`src/rtl/rbcp_reg_pkg.sv`:
```
// RBCP register responder shared definitions.
// Address map offsets, FSM states and a status byte selector.
package rbcp_reg_pkg;

    localparam logic [3:0] OFS_CTRL0 = 4'h0;
    localparam logic [3:0] OFS_STAT0 = 4'h8;
    localparam logic [3:0] OFS_PULSE = 4'hC;
    localparam logic [3:0] OFS_LAST  = 4'hF;

    typedef enum logic [1:0] {
        ST_IDLE,
        ST_EXEC,
        ST_ACK
    } state_t;

    // Byte i of a 32-bit word, byte 0 being the most significant.
    function automatic logic [7:0] word_byte(logic [31:0] w, logic [1:0] i);
        unique case (i)
            2'd0: word_byte = w[31:24];
            2'd1: word_byte = w[23:16];
            2'd2: word_byte = w[15:8];
            default: word_byte = w[7:0];
        endcase
    endfunction

endpackage

```
`src/rtl/rbcp_reg_responder.sv`:
```
// RBCP register responder: 8 control bytes, 4 status bytes, pulse register.
// Flat IDLE/EXEC/ACK FSM with every output registered.
module rbcp_reg_responder
    import rbcp_reg_pkg::*;
#(
    parameter logic [31:0] BASE_ADDR  = 32'h0000_0000,
    parameter logic [63:0] RW_DEFAULT = 64'h0
) (
    input  logic        XGMII_CLOCK,
    input  logic        RSTs,
    input  logic        RBCP_ACT,
    input  logic [31:0] RBCP_ADDR,
    input  logic        RBCP_WE,
    input  logic [7:0]  RBCP_WD,
    input  logic        RBCP_RE,
    output logic        RBCP_ACK,
    output logic [7:0]  RBCP_RD,
    input  logic [31:0] STATUS_IN,
    output logic [63:0] CTRL_OUT,
    output logic [7:0]  PULSE_OUT
);

    state_t      state_q;
    logic [3:0]  ofs_q;
    logic [7:0]  wd_q;
    logic        wr_q;
    logic [7:0]  ctrl_q [8];
    logic [31:0] shadow_q;
    logic        ack_q;
    logic [7:0]  rd_q;
    logic [7:0]  pulse_q;

    logic [31:0] ofs_d;
    logic        hit_d;
    logic [7:0]  rdsel_d;

    // Decode the incoming strobe and select read data for the latched offset.
    always_comb begin
        ofs_d = RBCP_ADDR - BASE_ADDR;
        hit_d = RBCP_ACT && (RBCP_WE || RBCP_RE)
                && (ofs_d <= {28'h0, OFS_LAST});
        rdsel_d = 8'h00;
        if (ofs_q < OFS_STAT0) begin
            rdsel_d = ctrl_q[ofs_q[2:0]];
        end else if (ofs_q == OFS_STAT0) begin
            // Same value the shadow captures this cycle.
            rdsel_d = STATUS_IN[31:24];
        end else if (ofs_q < OFS_PULSE) begin
            rdsel_d = word_byte(shadow_q, ofs_q[1:0]);
        end
    end

    // Access FSM; registers, ACK, read data and pulses all update here.
    always_ff @(posedge XGMII_CLOCK) begin
        if (RSTs) begin
            state_q  <= ST_IDLE;
            ofs_q    <= OFS_CTRL0;
            wd_q     <= 8'h00;
            wr_q     <= 1'b0;
            shadow_q <= 32'h0;
            ack_q    <= 1'b0;
            rd_q     <= 8'h00;
            pulse_q  <= 8'h00;
            for (int k = 0; k < 8; k++) begin
                ctrl_q[k] <= RW_DEFAULT[63-8*k -: 8];
            end
        end else begin
            ack_q   <= 1'b0;
            rd_q    <= 8'h00;
            pulse_q <= 8'h00;
            unique case (state_q)
                ST_IDLE: begin
                    if (hit_d) begin
                        ofs_q   <= ofs_d[3:0];
                        wd_q    <= RBCP_WD;
                        wr_q    <= RBCP_WE;
                        state_q <= ST_EXEC;
                    end
                end
                ST_EXEC: begin
                    if (!RBCP_ACT) begin
                        state_q <= ST_IDLE;
                    end else begin
                        state_q <= ST_ACK;
                        ack_q   <= 1'b1;
                        if (wr_q) begin
                            if (ofs_q < OFS_STAT0) begin
                                ctrl_q[ofs_q[2:0]] <= wd_q;
                            end else if (ofs_q == OFS_PULSE) begin
                                pulse_q <= wd_q;
                            end
                        end else begin
                            rd_q <= rdsel_d;
                            if (ofs_q == OFS_STAT0) begin
                                shadow_q <= STATUS_IN;
                            end
                        end
                    end
                end
                default: state_q <= ST_IDLE;
            endcase
        end
    end

    // Pack the control bytes big-endian onto the output.
    always_comb begin
        CTRL_OUT = 64'h0;
        for (int k = 0; k < 8; k++) begin
            CTRL_OUT[63-8*k -: 8] = ctrl_q[k];
        end
    end

    assign RBCP_ACK  = ack_q;
    assign RBCP_RD   = rd_q;
    assign PULSE_OUT = pulse_q;

endmodule

```
`config.mk`:
```
export PLATFORM = ihp-sg13g2
export DESIGN_NAME = rbcp_reg_responder
export DESIGN_NICKNAME = d
export VERILOG_FILES = /design/src/rtl/rbcp_reg_pkg.sv /design/src/rtl/rbcp_reg_responder.sv
export SDC_FILE = /design/constraint.sdc
export NUM_CORES = 1
export LEC_CHECK = 0
export BUFFER_PORTS_ARGS = -buffer_cell sg13g2_buf_2
export CAP_MARGIN = 30
export CORE_MARGIN = 25
export CORE_UTILIZATION = 40
export CTS_BUF_LIST = sg13g2_buf_4 sg13g2_buf_8
export CTS_CLUSTER_DIAMETER = 30
export DETAILED_ROUTE_END_ITERATION = 8
export MAX_ROUTING_LAYER = Metal4
export SETUP_SLACK_MARGIN = 0.3
export SYNTH_ARGS = -nofsm -noshare
export SYNTH_HDL_FRONTEND = slang
export SYNTH_SLANG_ARGS = --single-unit
```
`constraint.sdc`:
```
create_clock -name XGMII_CLOCK -period 3.1 [get_ports XGMII_CLOCK]
set_input_delay 0.31 -clock XGMII_CLOCK [delete_from_list [all_inputs] [get_ports XGMII_CLOCK]]
set_output_delay 0.31 -clock XGMII_CLOCK [all_outputs]
set_load 0.1 [all_outputs]
```
=== Word level (Yosys, flattened, before mapping) ===
Memory sizes are Yosys's and may differ from the RTL's. A register that Yosys moved wholly into a read port is not among the register bits.
Cells that the tools add are included.
W data, S select, Z words.

* Flip-flop bits (word level): 64
* Memory bits (writable): 64
* Bits of input ports: 77
* Output and inout port bits: 81
* Logic and storage cells: 54
* Memories: 1

{| class="wikitable"
|+ Memory list
! name !! depth !! width !! read ports !! clocked after memory_dff !! wr ports !! line !! text
|-
| ctrl_q || 8 || 8 || 9 || 1 || 8 || rbcp_reg_responder.sv:27 || <nowiki>logic [7:0] ctrl_q [8];</nowiki>
|}

* Magnitude comparators: 3
* Equal/unequal tests: 6
* Muxes and demuxes: 21
* Bitwise logic cells: 4
* Reduce and logical (&&, ||, !) cells: 11

{| class="wikitable"
|+ Operators by type and width
! operator !! count
|-
| $le A32 B4 Y1 const B || 1
|-
| $mux W8 || 4
|-
| $pmux W8 S3 || 1
|-
| $mux W1 || 10
|-
| $mux W3 || 3
|-
| $eq A4 B4 Y1 const B || 2
|-
| $lt A4 B4 Y1 const B || 2
|-
| $reduce_or A8 Y1 || 1
|-
| $reduce_or A6 Y1 || 1
|-
| $eq A2 B1 Y1 const B || 2
|-
| $logic_not A2 Y1 || 2
|-
| $mux W2 || 2
|-
| $not A1 Y1 || 4
|-
| $pmux W2 S2 || 1
|-
| $reduce_and A4 Y1 || 1
|-
| $reduce_or A4 Y1 || 1
|-
| $eq A2 B2 Y1 const B || 1
|-
| $logic_and A1 B1 Y1 || 2
|-
| $ne A2 B2 Y1 const B || 1
|-
| $reduce_and A2 Y1 || 1
|-
| $reduce_or A2 Y1 || 1
|-
| $logic_or A1 B1 Y1 || 1
|}

=== Logic depth before layout (Yosys ltp) ===
Gate-level depths: netlist of run 1.

* Depth in word-level cells: 9
* Depth in mapped cells: 8
* Depth with buffers taken out: 4

=== Least setup slack after synthesis of run 1 ===
OpenSTA, ideal clock, no wires.

* Path kind: input-to-reg
* Start: input port RBCP_ADDR[20]
* End: register (tool-made name)
* Library setup time: 0.122 ns
* Arrival time: 1.161 ns
* Data required time: 2.978 ns
* Setup slack: 1.817 ns
* Stages on the path: 6
* Path buffers: 2
* Path through: nor4_1 -> nand4_1 -> nor4_1 -> buf_2 -> buf_8 -> mux2_1

{| class="wikitable"
|+ RTL lines
! element !! line !! text
|-
| from (decl) || rbcp_reg_responder.sv:12 || <nowiki>input logic [31:0] RBCP_ADDR,</nowiki>
|}

==> results.toml, run 1 <==
[run_status]
outcome = "finished, violations left"
violations = "max-fanout violations"

[route]
vias = 4625
wirelength_um = 26400
vias_per_cell = 5.42
ant_nets = 0
wl_per_cell_um = 30.9
drc = 0
drt_iter0_drc = 262
drt_pre_antenna_iters = 4

[clock_tree]
cts_htree_levels = 5
postCtsSetupBuffers = 0
holdBufCountCts = 0
cts.clk_slew.worst_paths_ps = 20
cts_sinks = 123
insertion_delay_ps = 300
cts.repair.resized = 0
cts_max_path_buffers = 3
root_buffer = "buf_8"
cts_tree = "done"
cts_buffers = 49

[global_route]
grt_pass1_wl_um = 38500
grt_max_degree = 17
first_global_vias = 5002
overflow = 0
track_usage_pct = 10.3
antenna_found_initial = 0

[timing]
max_freq_ghz = 0.543
tightest_slew_ps = 656
drv_fanout = 1
hold_viol_final = 0
fin_crit_ps = 1840
fin_crit_sh_pct = 59.4
clock_skew_ps = 9.68
setup_viol = 0
setup_tns_ps = 0
maxSlewHeadroom_pct = 73.8
grt_setup_unrepaired = "false"
drv_slew = 0

[power]
combPwrFrac_pct = 2.1
p_per_area_nw_per_um2 = 272
leakage_nw = 872
p_sw_mw = 0.576
clockPowerShare_pct = 43.1
p_sw_share_pct = 14.7
total_power_mw = 3.92
peakVddDrop_v = 0.00383
seqPwrFrac_pct = 54.9
internal_power_mw = 3.35

[die]
io_pins = 158
num_rows = 43
coreArea_um2 = 27000
taps = 0
die_w_um = 217
die_area_um2 = 46900
die_y_um = 217
initial_core_util_pct = 41.1

[yosys]
yosys_warnings = 1
yosysMostFrequentCell = "dfrbpq_1"
ys.flop_type = "dfrbpq_1"
synth_area_leaders = "dfrbpq_1 54%, mux2_1 14%, mux4_1 8.2%, nor2b_1 7.4%, nand2_1 3.5%"
synth-seq-area-share_pct = 54.3
syn-cell-area_um2 = 11100
synth_area_leader_cell = "dfrbpq_1"
synth_area_per_cell_um2 = 21.3
synthCells = 522
netlist_top_cells_count = "123 x dfrbpq_1, 91 x nor2b_1, 84 x mux2_1"
synth_seq_cells = 123
yosys.cell_types.count = 27
synth_top_area_share_pct = 54.3

[setup_path]
reg2reg_depth = 4
required_ps = 3280
crit_path_end_kind = "flip-flop"
crit_fanout = 8
setup.worst_path.class = "flip-flop to flip-flop"
critical_path_arrival_ps = 2020
cp-start-kind = "flip-flop"

[place]
dp.final_hpwl_um = 20700
dpl_cell_area_um2 = 13200
place_congestion = 0.784
io_buffers = 157

[worst_hold_path]
hold_path_class = "primary input to flip-flop"
hold_depth = 3

[layout]
drive_above_1_share_pct = 24.7
num_antenna_cells = 0
syn2layout_area_growth_pct = 30.1
fin_nets = 927
final_area_um2 = 14400

[run]
drv_cap = 0
==> worst paths after layout <==
path | start | endpoint | slack [ps]
setup / recovery | state_q[0] | ctrl_q[0][6] | 1260
hold / removal | STATUS_IN[18] | shadow_q[18] | 190
setup reg to reg | state_q[0] | ctrl_q[0][6] | 1260
hold reg to reg | shadow_q[18] | shadow_q[18] | 300
==> cell families after synthesis <==
group                  share of synthesized area [%]
AO/OA/AOI/OAI                                   2.94
multiplexers                                    22.0
other                                         0.0654
flip-flops                                      54.3
AND/OR/NAND/NOR                                 15.8
buffers and inverters                           4.91
==> layout make-up <==
type,instances,area [um2]
multi-input cells,342,4520
fillers,1480,12600
clock inverters,5,27.2
flip-flops and latches,123,6030
tie cells,123,893
clock buffers,49,1160
inverters,5,27.2
repair buffers,206,1790
==> metrics by stage <==
| step | util [%] | cells | setup slack [ps] | hold slack (ps) |
|---|---|---|---|---|
| 3_5_place_dp | 49.1 | 799 | 1110 | 293 |
| 4_1_cts | 53.5 | 853 | 1240 | 169 |
| 3_3_place_gp | 49.1 | 799 | 1160 | 286 |
| 6_report | 53.5 | 853 | 1260 | 187 |
| 2_1_floorplan | - | 644 | 1820 | 277 |
| 5_1_grt | 53.5 | 853 | 1130 | 169 |
==> state kept, by name, indices dropped and copies added, names as in the netlist, named ones only <==
signal / cells
RBCP_RD: 8
wd_q: 8
ctrl_q: 64
shadow_q: 24
PULSE_OUT: 8
RBCP_ACK: 1
ofs_q: 4
state_q: 2
wr_q: 1
==> power by group through the flow <==
stage | clock [mW] | combinational [mW] | sequential (mW)
3_3_place_gp | 0 | 0.0760 | 2.17
5_1_grt | 1.79 | 0.0902 | 2.15
2_1_floorplan | 0 | 0.0388 | 2.17
6_report | 1.69 | 0.0810 | 2.15
3_5_place_dp | 0 | 0.0781 | 2.17
4_1_cts | 1.70 | 0.0783 | 2.15
==> critical path, cell delays in order, from the launching register on <==
cell and delay (ps):
dfrbpq_1 190, nand3b_1 300, nor4_2 330, nand4_1 640, mux2_1 260
==> layer usage <==
| layer | vias to the layer above | routed length (um) | track usage [%] |
|---|---|---|---|
| Metal2 | 2070 | 13800 | 18.0 |
| Metal1 | 2461 | - | - |
| Metal5 | - | 0 | - |
| Metal4 | 0 | 694 | 0.323 |
| Metal3 | 94 | 11900 | 12.0 |
==> placed cells by master (no fill, tap or decap) <==
cell type | netlist | final
nand2_1 | 54 | 54
or3_1 | 1 | 1
nand3b_1 | 1 | 1
o21ai_1 | 8 | 8
nor2b_1 | 91 | 91
nor4_1 | 10 | 10
nand4_1 | 7 | 7
nor2_1 | 11 | 11
and4_1 | 1 | 1
nand2b_1 | 6 | 6
buf_1 | 27 | 46
buf_2 | 10 | 160
dfrbpq_1 | 123 | 123
buf_8 | 3 | 49
mux2_1 | 84 | 84
mux4_1 | 24 | 24
tiehi | 1 | 123
a21oi_1 | 28 | 28
nor4_2 | 1 | 1
nor3_1 | 2 | 2
and2_1 | 8 | 8
nand3_1 | 1 | 1
or2_1 | 1 | 1
inv_1 | 5 | 10
or4_1 | 2 | 2
nor3_2 | 1 | 1
(Power assumes the default switching activity.)
==> run 2: changes to the inputs <==
clock period = 1.7 ns   (was 3.1 ns; I/O delays follow)
==> results.toml, run 2 (synthesis results as in run 1) <==
[layout]
syn2layout_area_growth_pct = 31.1
layout_commonest_cell = "buf_2"
fin_nets = 938
num_antenna_cells = 0
layout_common_cells = "167 x buf_2, 123 x dfrbpq_1, 123 x tiehi"
top_register = "ctrl_q"
fill_cells = 1494
drive_above_1_share_pct = 25.5
final_cells = 864
final_area_um2 = 14500
largestRegisters = "ctrl_q: 64 flops, shadow_q: 24 flops"
largest_reg_flops = 64

[global_route]
track_usage_pct = 10.3
antenna_found_initial = 0
first_global_vias = 5116
overflow = 0
grt_pass1_wl_um = 39000
grt_max_degree = 17

[setup_path]
critPathMaxStageDelay_ps = 240
cp_cell_sequence = "nand3b_1, buf_4, nor4_2, buf_8, nand4_1, buf_1, mux2_1"
critical_path_arrival_ps = 1490
crit_fanout = 8
crit_family = "buffers and inverters"
crit_path_end_kind = "flip-flop"
setup.worst_path.class = "flip-flop to flip-flop"
required_ps = 1870
cp-start-kind = "flip-flop"
critPathSlowestCell = "buf_1"
crit_buf_inv = 3

[power]
p_per_area_nw_per_um2 = 492
leakage_nw = 861
peakVddDrop_v = 0.00898

[clock_tree]
cts.clk_slew.worst_paths_ps = 20
cts_sinks = 123
root_buffer = "buf_8"
cts_htree_levels = 5
cts_tree = "done"
cts_buffers = 49
cts_max_path_buffers = 3
insertion_delay_ps = 300

[timing]
setup_viol = 0
holdWs_ps = 47.3
hold_viol_final = 0
clock_skew_ps = 10.5
drv_fanout = 1
grt_setup_unrepaired = "true"
fin_crit_sh_pct = 77.6
setup_tns_ps = 0
tightest_slew_ps = 407
drv_slew = 0
maxSlewHeadroom_pct = 83.8
layout_setup_ws_ps = 380
max_freq_ghz = 0.758
fin_crit_ps = 1320

[die]
die_w_um = 217
die_y_um = 217
io_pins = 158
die_area_um2 = 46900
taps = 0
initial_core_util_pct = 41.1
coreArea_um2 = 27000
num_rows = 43

[route]
vias = 4600
ant_nets = 0
wirelength_um = 26000
drc = 0
wl_per_cell_um = 30.1
vias_per_cell = 5.32
drt_pre_antenna_iters = 4
drt_iter0_drc = 319

[worst_hold_path]
hold_path_class = "primary input to flip-flop"

[run_status]
outcome = "finished, violations left"
violations = "max-fanout violations"

[place]
dp_slack_ps = 214
io_buffers = 157
place_congestion = 0.782
dp.cells = 808
dpl_cell_area_um2 = 13300
dp.final_hpwl_um = 20600

[run]
drv_cap = 0
==> run 2: timing repair <==
item / CTS / global route
setup buffers: 1 / 1
gates resized for setup: 2 / 2
hold buffers: 0 / 0
endpoints found under the setup margin: 64 / 73
pin swaps: 1 / 0
==> run 2: stage by stage <==
stage               power, mW  utilization, %
floorplan                4.02               -
global placement         4.09            49.3
detailed placement       4.10            49.3
CTS                      7.18            53.8
global route             7.37            53.9
finish                   7.16            53.9
==> run 2: worst paths after layout <==
check | start | end | slack, ps | cells past startpoint
setup reg to reg | state_q[1] | ctrl_q[5][1] | 380 | 7
hold / removal | STATUS_IN[15] | shadow_q[15] | 50 | 3
setup / recovery | state_q[1] | ctrl_q[5][1] | 380 | 7
hold reg to reg | shadow_q[22] | shadow_q[22] | 300 | 2
==> run 2: report_power, final <==
group	switching [mW]	internal, mW
logic	0.0810	0.0672
clock network	0.977	2.11
registers	0.000000000659	3.92
==> run 2: final cells by class <==
| class | count | area, um2 | share of cell area, % |
|---|---|---|---|
| Clock inverter | 5 | 27.2 | 0.187 |
| Multi-Input combinational cell | 342 | 4520 | 31.1 |
| Tie cell | 123 | 893 | 6.14 |
| Clock buffer | 49 | 1160 | 7.94 |
| Inverter | 5 | 27.2 | 0.187 |
| Timing Repair Buffer | 217 | 1900 | 13.1 |
| Sequential cell | 123 | 6030 | 41.4 |
==> run 2: routing by layer <==
layer	part of all wire (%)	routed length [um]	vias up	track usage (%)
Metal5	0	0	-	-
Metal4	2.1	535	0	0.341
Metal3	45	11700	78	11.9
Metal1	-	-	2479	-
Metal2	53	13700	2043	18.1
==> run 2: worst register-to-register path: cells and delay by family (launching register included) <==
family	cells	stage delay, ps
buffers and inverters	3	460
multiplexers	1	200
flip-flops	1	170
AND/OR/NAND/NOR	3	350
==> run 3: changes to the inputs <==
PLACE_DENSITY = 0.66   (was unset)
clock period = 1.1 ns   (was 1.7 ns; I/O delays follow)
==> results.toml, run 3 (synthesis results as in run 1) <==
[clock_tree]
root_buffer = "buf_8"
cts_sinks = 123
cts_max_path_buffers = 3
cts_htree_levels = 5
cts_tree = "done"
insertion_delay_ps = 300
cts.clk_slew.worst_paths_ps = 20
cts_buffers = 49

[place]
io_buffers = 157
place_congestion = 0.766
dp.cells = 825
dp_slack_ps = -150
dp.final_hpwl_um = 20600
dpl_cell_area_um2 = 13700

[global_route]
overflow = 0
grt_max_degree = 17
antenna_found_initial = 0
track_usage_pct = 10.7
first_global_vias = 5279
grt_pass1_wl_um = 40400

[setup_path]
cp-start-kind = "flip-flop"
critPathSlowestCell = "dfrbpq_1"
critical_path_arrival_ps = 1390
critPathMaxStageDelay_ps = 170
cp_cell_sequence = "nand3b_1, buf_4, nor4_2, buf_2, nand4_1, buf_4, mux2_1"
required_ps = 1280
crit_path_end_kind = "flip-flop"
crit_fanout = 8
setup.worst_path.class = "flip-flop to flip-flop"
crit_buf_inv = 3
crit_family = "buffers and inverters"
cpMostUsedCell = "buf_4"

[timing]
clock_skew_ps = 5.18
fin_crit_ps = 1210
hold_viol_final = 0
layout_setup_ws_ps = -107
setup_tns_ps = -8080
fin_crit_sh_pct = 110
maxSlewHeadroom_pct = 89.8
grt_setup_unrepaired = "true"
holdWs_ps = 70.6
setup_viol = 113
max_freq_ghz = 0.828
drv_fanout = 1
drv_slew = 0
tightest_slew_ps = 255

[layout]
final_cells = 918
num_antenna_cells = 0
drive_above_1_share_pct = 37.7
final_area_um2 = 17000
post-route-util_pct = 63.0
top_register = "ctrl_q"
largest_reg_flops = 64
layout_common_cells = "141 x buf_8, 123 x tiehi, 90 x nor2b_1"
layout_commonest_cell = "buf_8"
largestRegisters = "ctrl_q: 64 flops, shadow_q: 24 flops"
fin_nets = 989
syn2layout_area_growth_pct = 53.3

[die]
initial_core_util_pct = 41.1
num_rows = 43
die_w_um = 217
taps = 0
io_pins = 158
die_area_um2 = 46900
die_y_um = 217
coreArea_um2 = 27000

[power]
p_sw_share_pct = 15.1
p_sw_mw = 1.68
clockPowerShare_pct = 43.0
seqPwrFrac_pct = 54.3
internal_power_mw = 9.50
p_per_area_nw_per_um2 = 657
peakVddDrop_v = 0.0128
leakage_nw = 792
combPwrFrac_pct = 2.6
total_power_mw = 11.2

[route]
drt_iter0_drc = 269
vias = 4871
vias_per_cell = 5.31
wl_per_cell_um = 30.1
drt_pre_antenna_iters = 4
wirelength_um = 27600
drc = 0
ant_nets = 0

[run_status]
outcome = "finished, violations left"
violations = "max-fanout violations, negative setup slack"

[worst_hold_path]
hold_path_class = "primary input to flip-flop"

[run]
drv_cap = 0
-- run 3: changes by cell type in the layout (fill, tap and decap cells not counted), moves of 5 or more --
cell / previous run / this run
nor2_2: 0 / 5
nand2_2: 0 / 15
a21oi_2: 0 / 7
nor4_2: 1 / 6
dfrbpq_2: 0 / 64
buf_4: 1 / 17
nor4_1: 10 / 5
nand2_1: 54 / 39
a21oi_1: 28 / 21
dfrbpq_1: 123 / 59
buf_8: 50 / 141
nor2_1: 11 / 6
dlygate4sd3_1: 0 / 24
buf_2: 167 / 85
-- run 3: path summary, 6_finish.rpt --
check	slack, ps	from	depth (start not counted)	end
max	-110	state_q[1]	7	ctrl_q[6][3]
min	70	RBCP_WD[0]	3	wd_q[0]
max reg2reg	-110	state_q[1]	7	ctrl_q[6][3]
min reg2reg	290	wd_q[7]	1	PULSE_OUT[7]
-- run 3: what timing repair did --
action	in CTS	in global routing
gates resized for setup	143	89
pin swaps	11	6
endpoints found under the hold margin	24	0
cloned	0	0
hold buffers	24	0
setup endpoints to repair	202	188
setup buffers	8	4
-- run 3: power by group through the flow --
stage	Clock, mW	Sequential, mW	Combinational, mW
6_report	4.81	6.07	0.295
3_3_place_gp	0	6.12	0.217
4_1_cts	4.86	6.07	0.279
2_1_floorplan	0	6.12	0.109
5_1_grt	5.09	6.07	0.325
3_5_place_dp	0	6.12	0.222
-- run 3: final cells by class --
| class | count | area (um2) |
|---|---|---|
| Sequential cell | 123 | 6140 |
| Clock inverter | 8 | 43.5 |
| Clock buffer | 49 | 1160 |
| Fill cell | 1288 | 9980 |
| Multi-Input combinational cell | 342 | 4690 |
| Inverter | 5 | 27.2 |
| Timing Repair Buffer | 268 | 4060 |
| Tie cell | 123 | 893 |
-- run 3: layer usage --
| layer | global-route usage, % | wire length (um) | share of wire (%) | vias to the layer above |
|---|---|---|---|---|
| Metal4 | 0.185 | 362 | 1.3 | 0 |
| Metal2 | 19.6 | 15700 | 57 | 2232 |
| Metal3 | 11.8 | 11500 | 42 | 57 |
| Metal1 | - | - | - | 2582 |
| Metal5 | - | 0 | 0 | - |
-- run 3: worst min-delay path, cell delays in order --
cell	delay (ps)
buf_2	60
nor2b_1	70
mux2_1	100
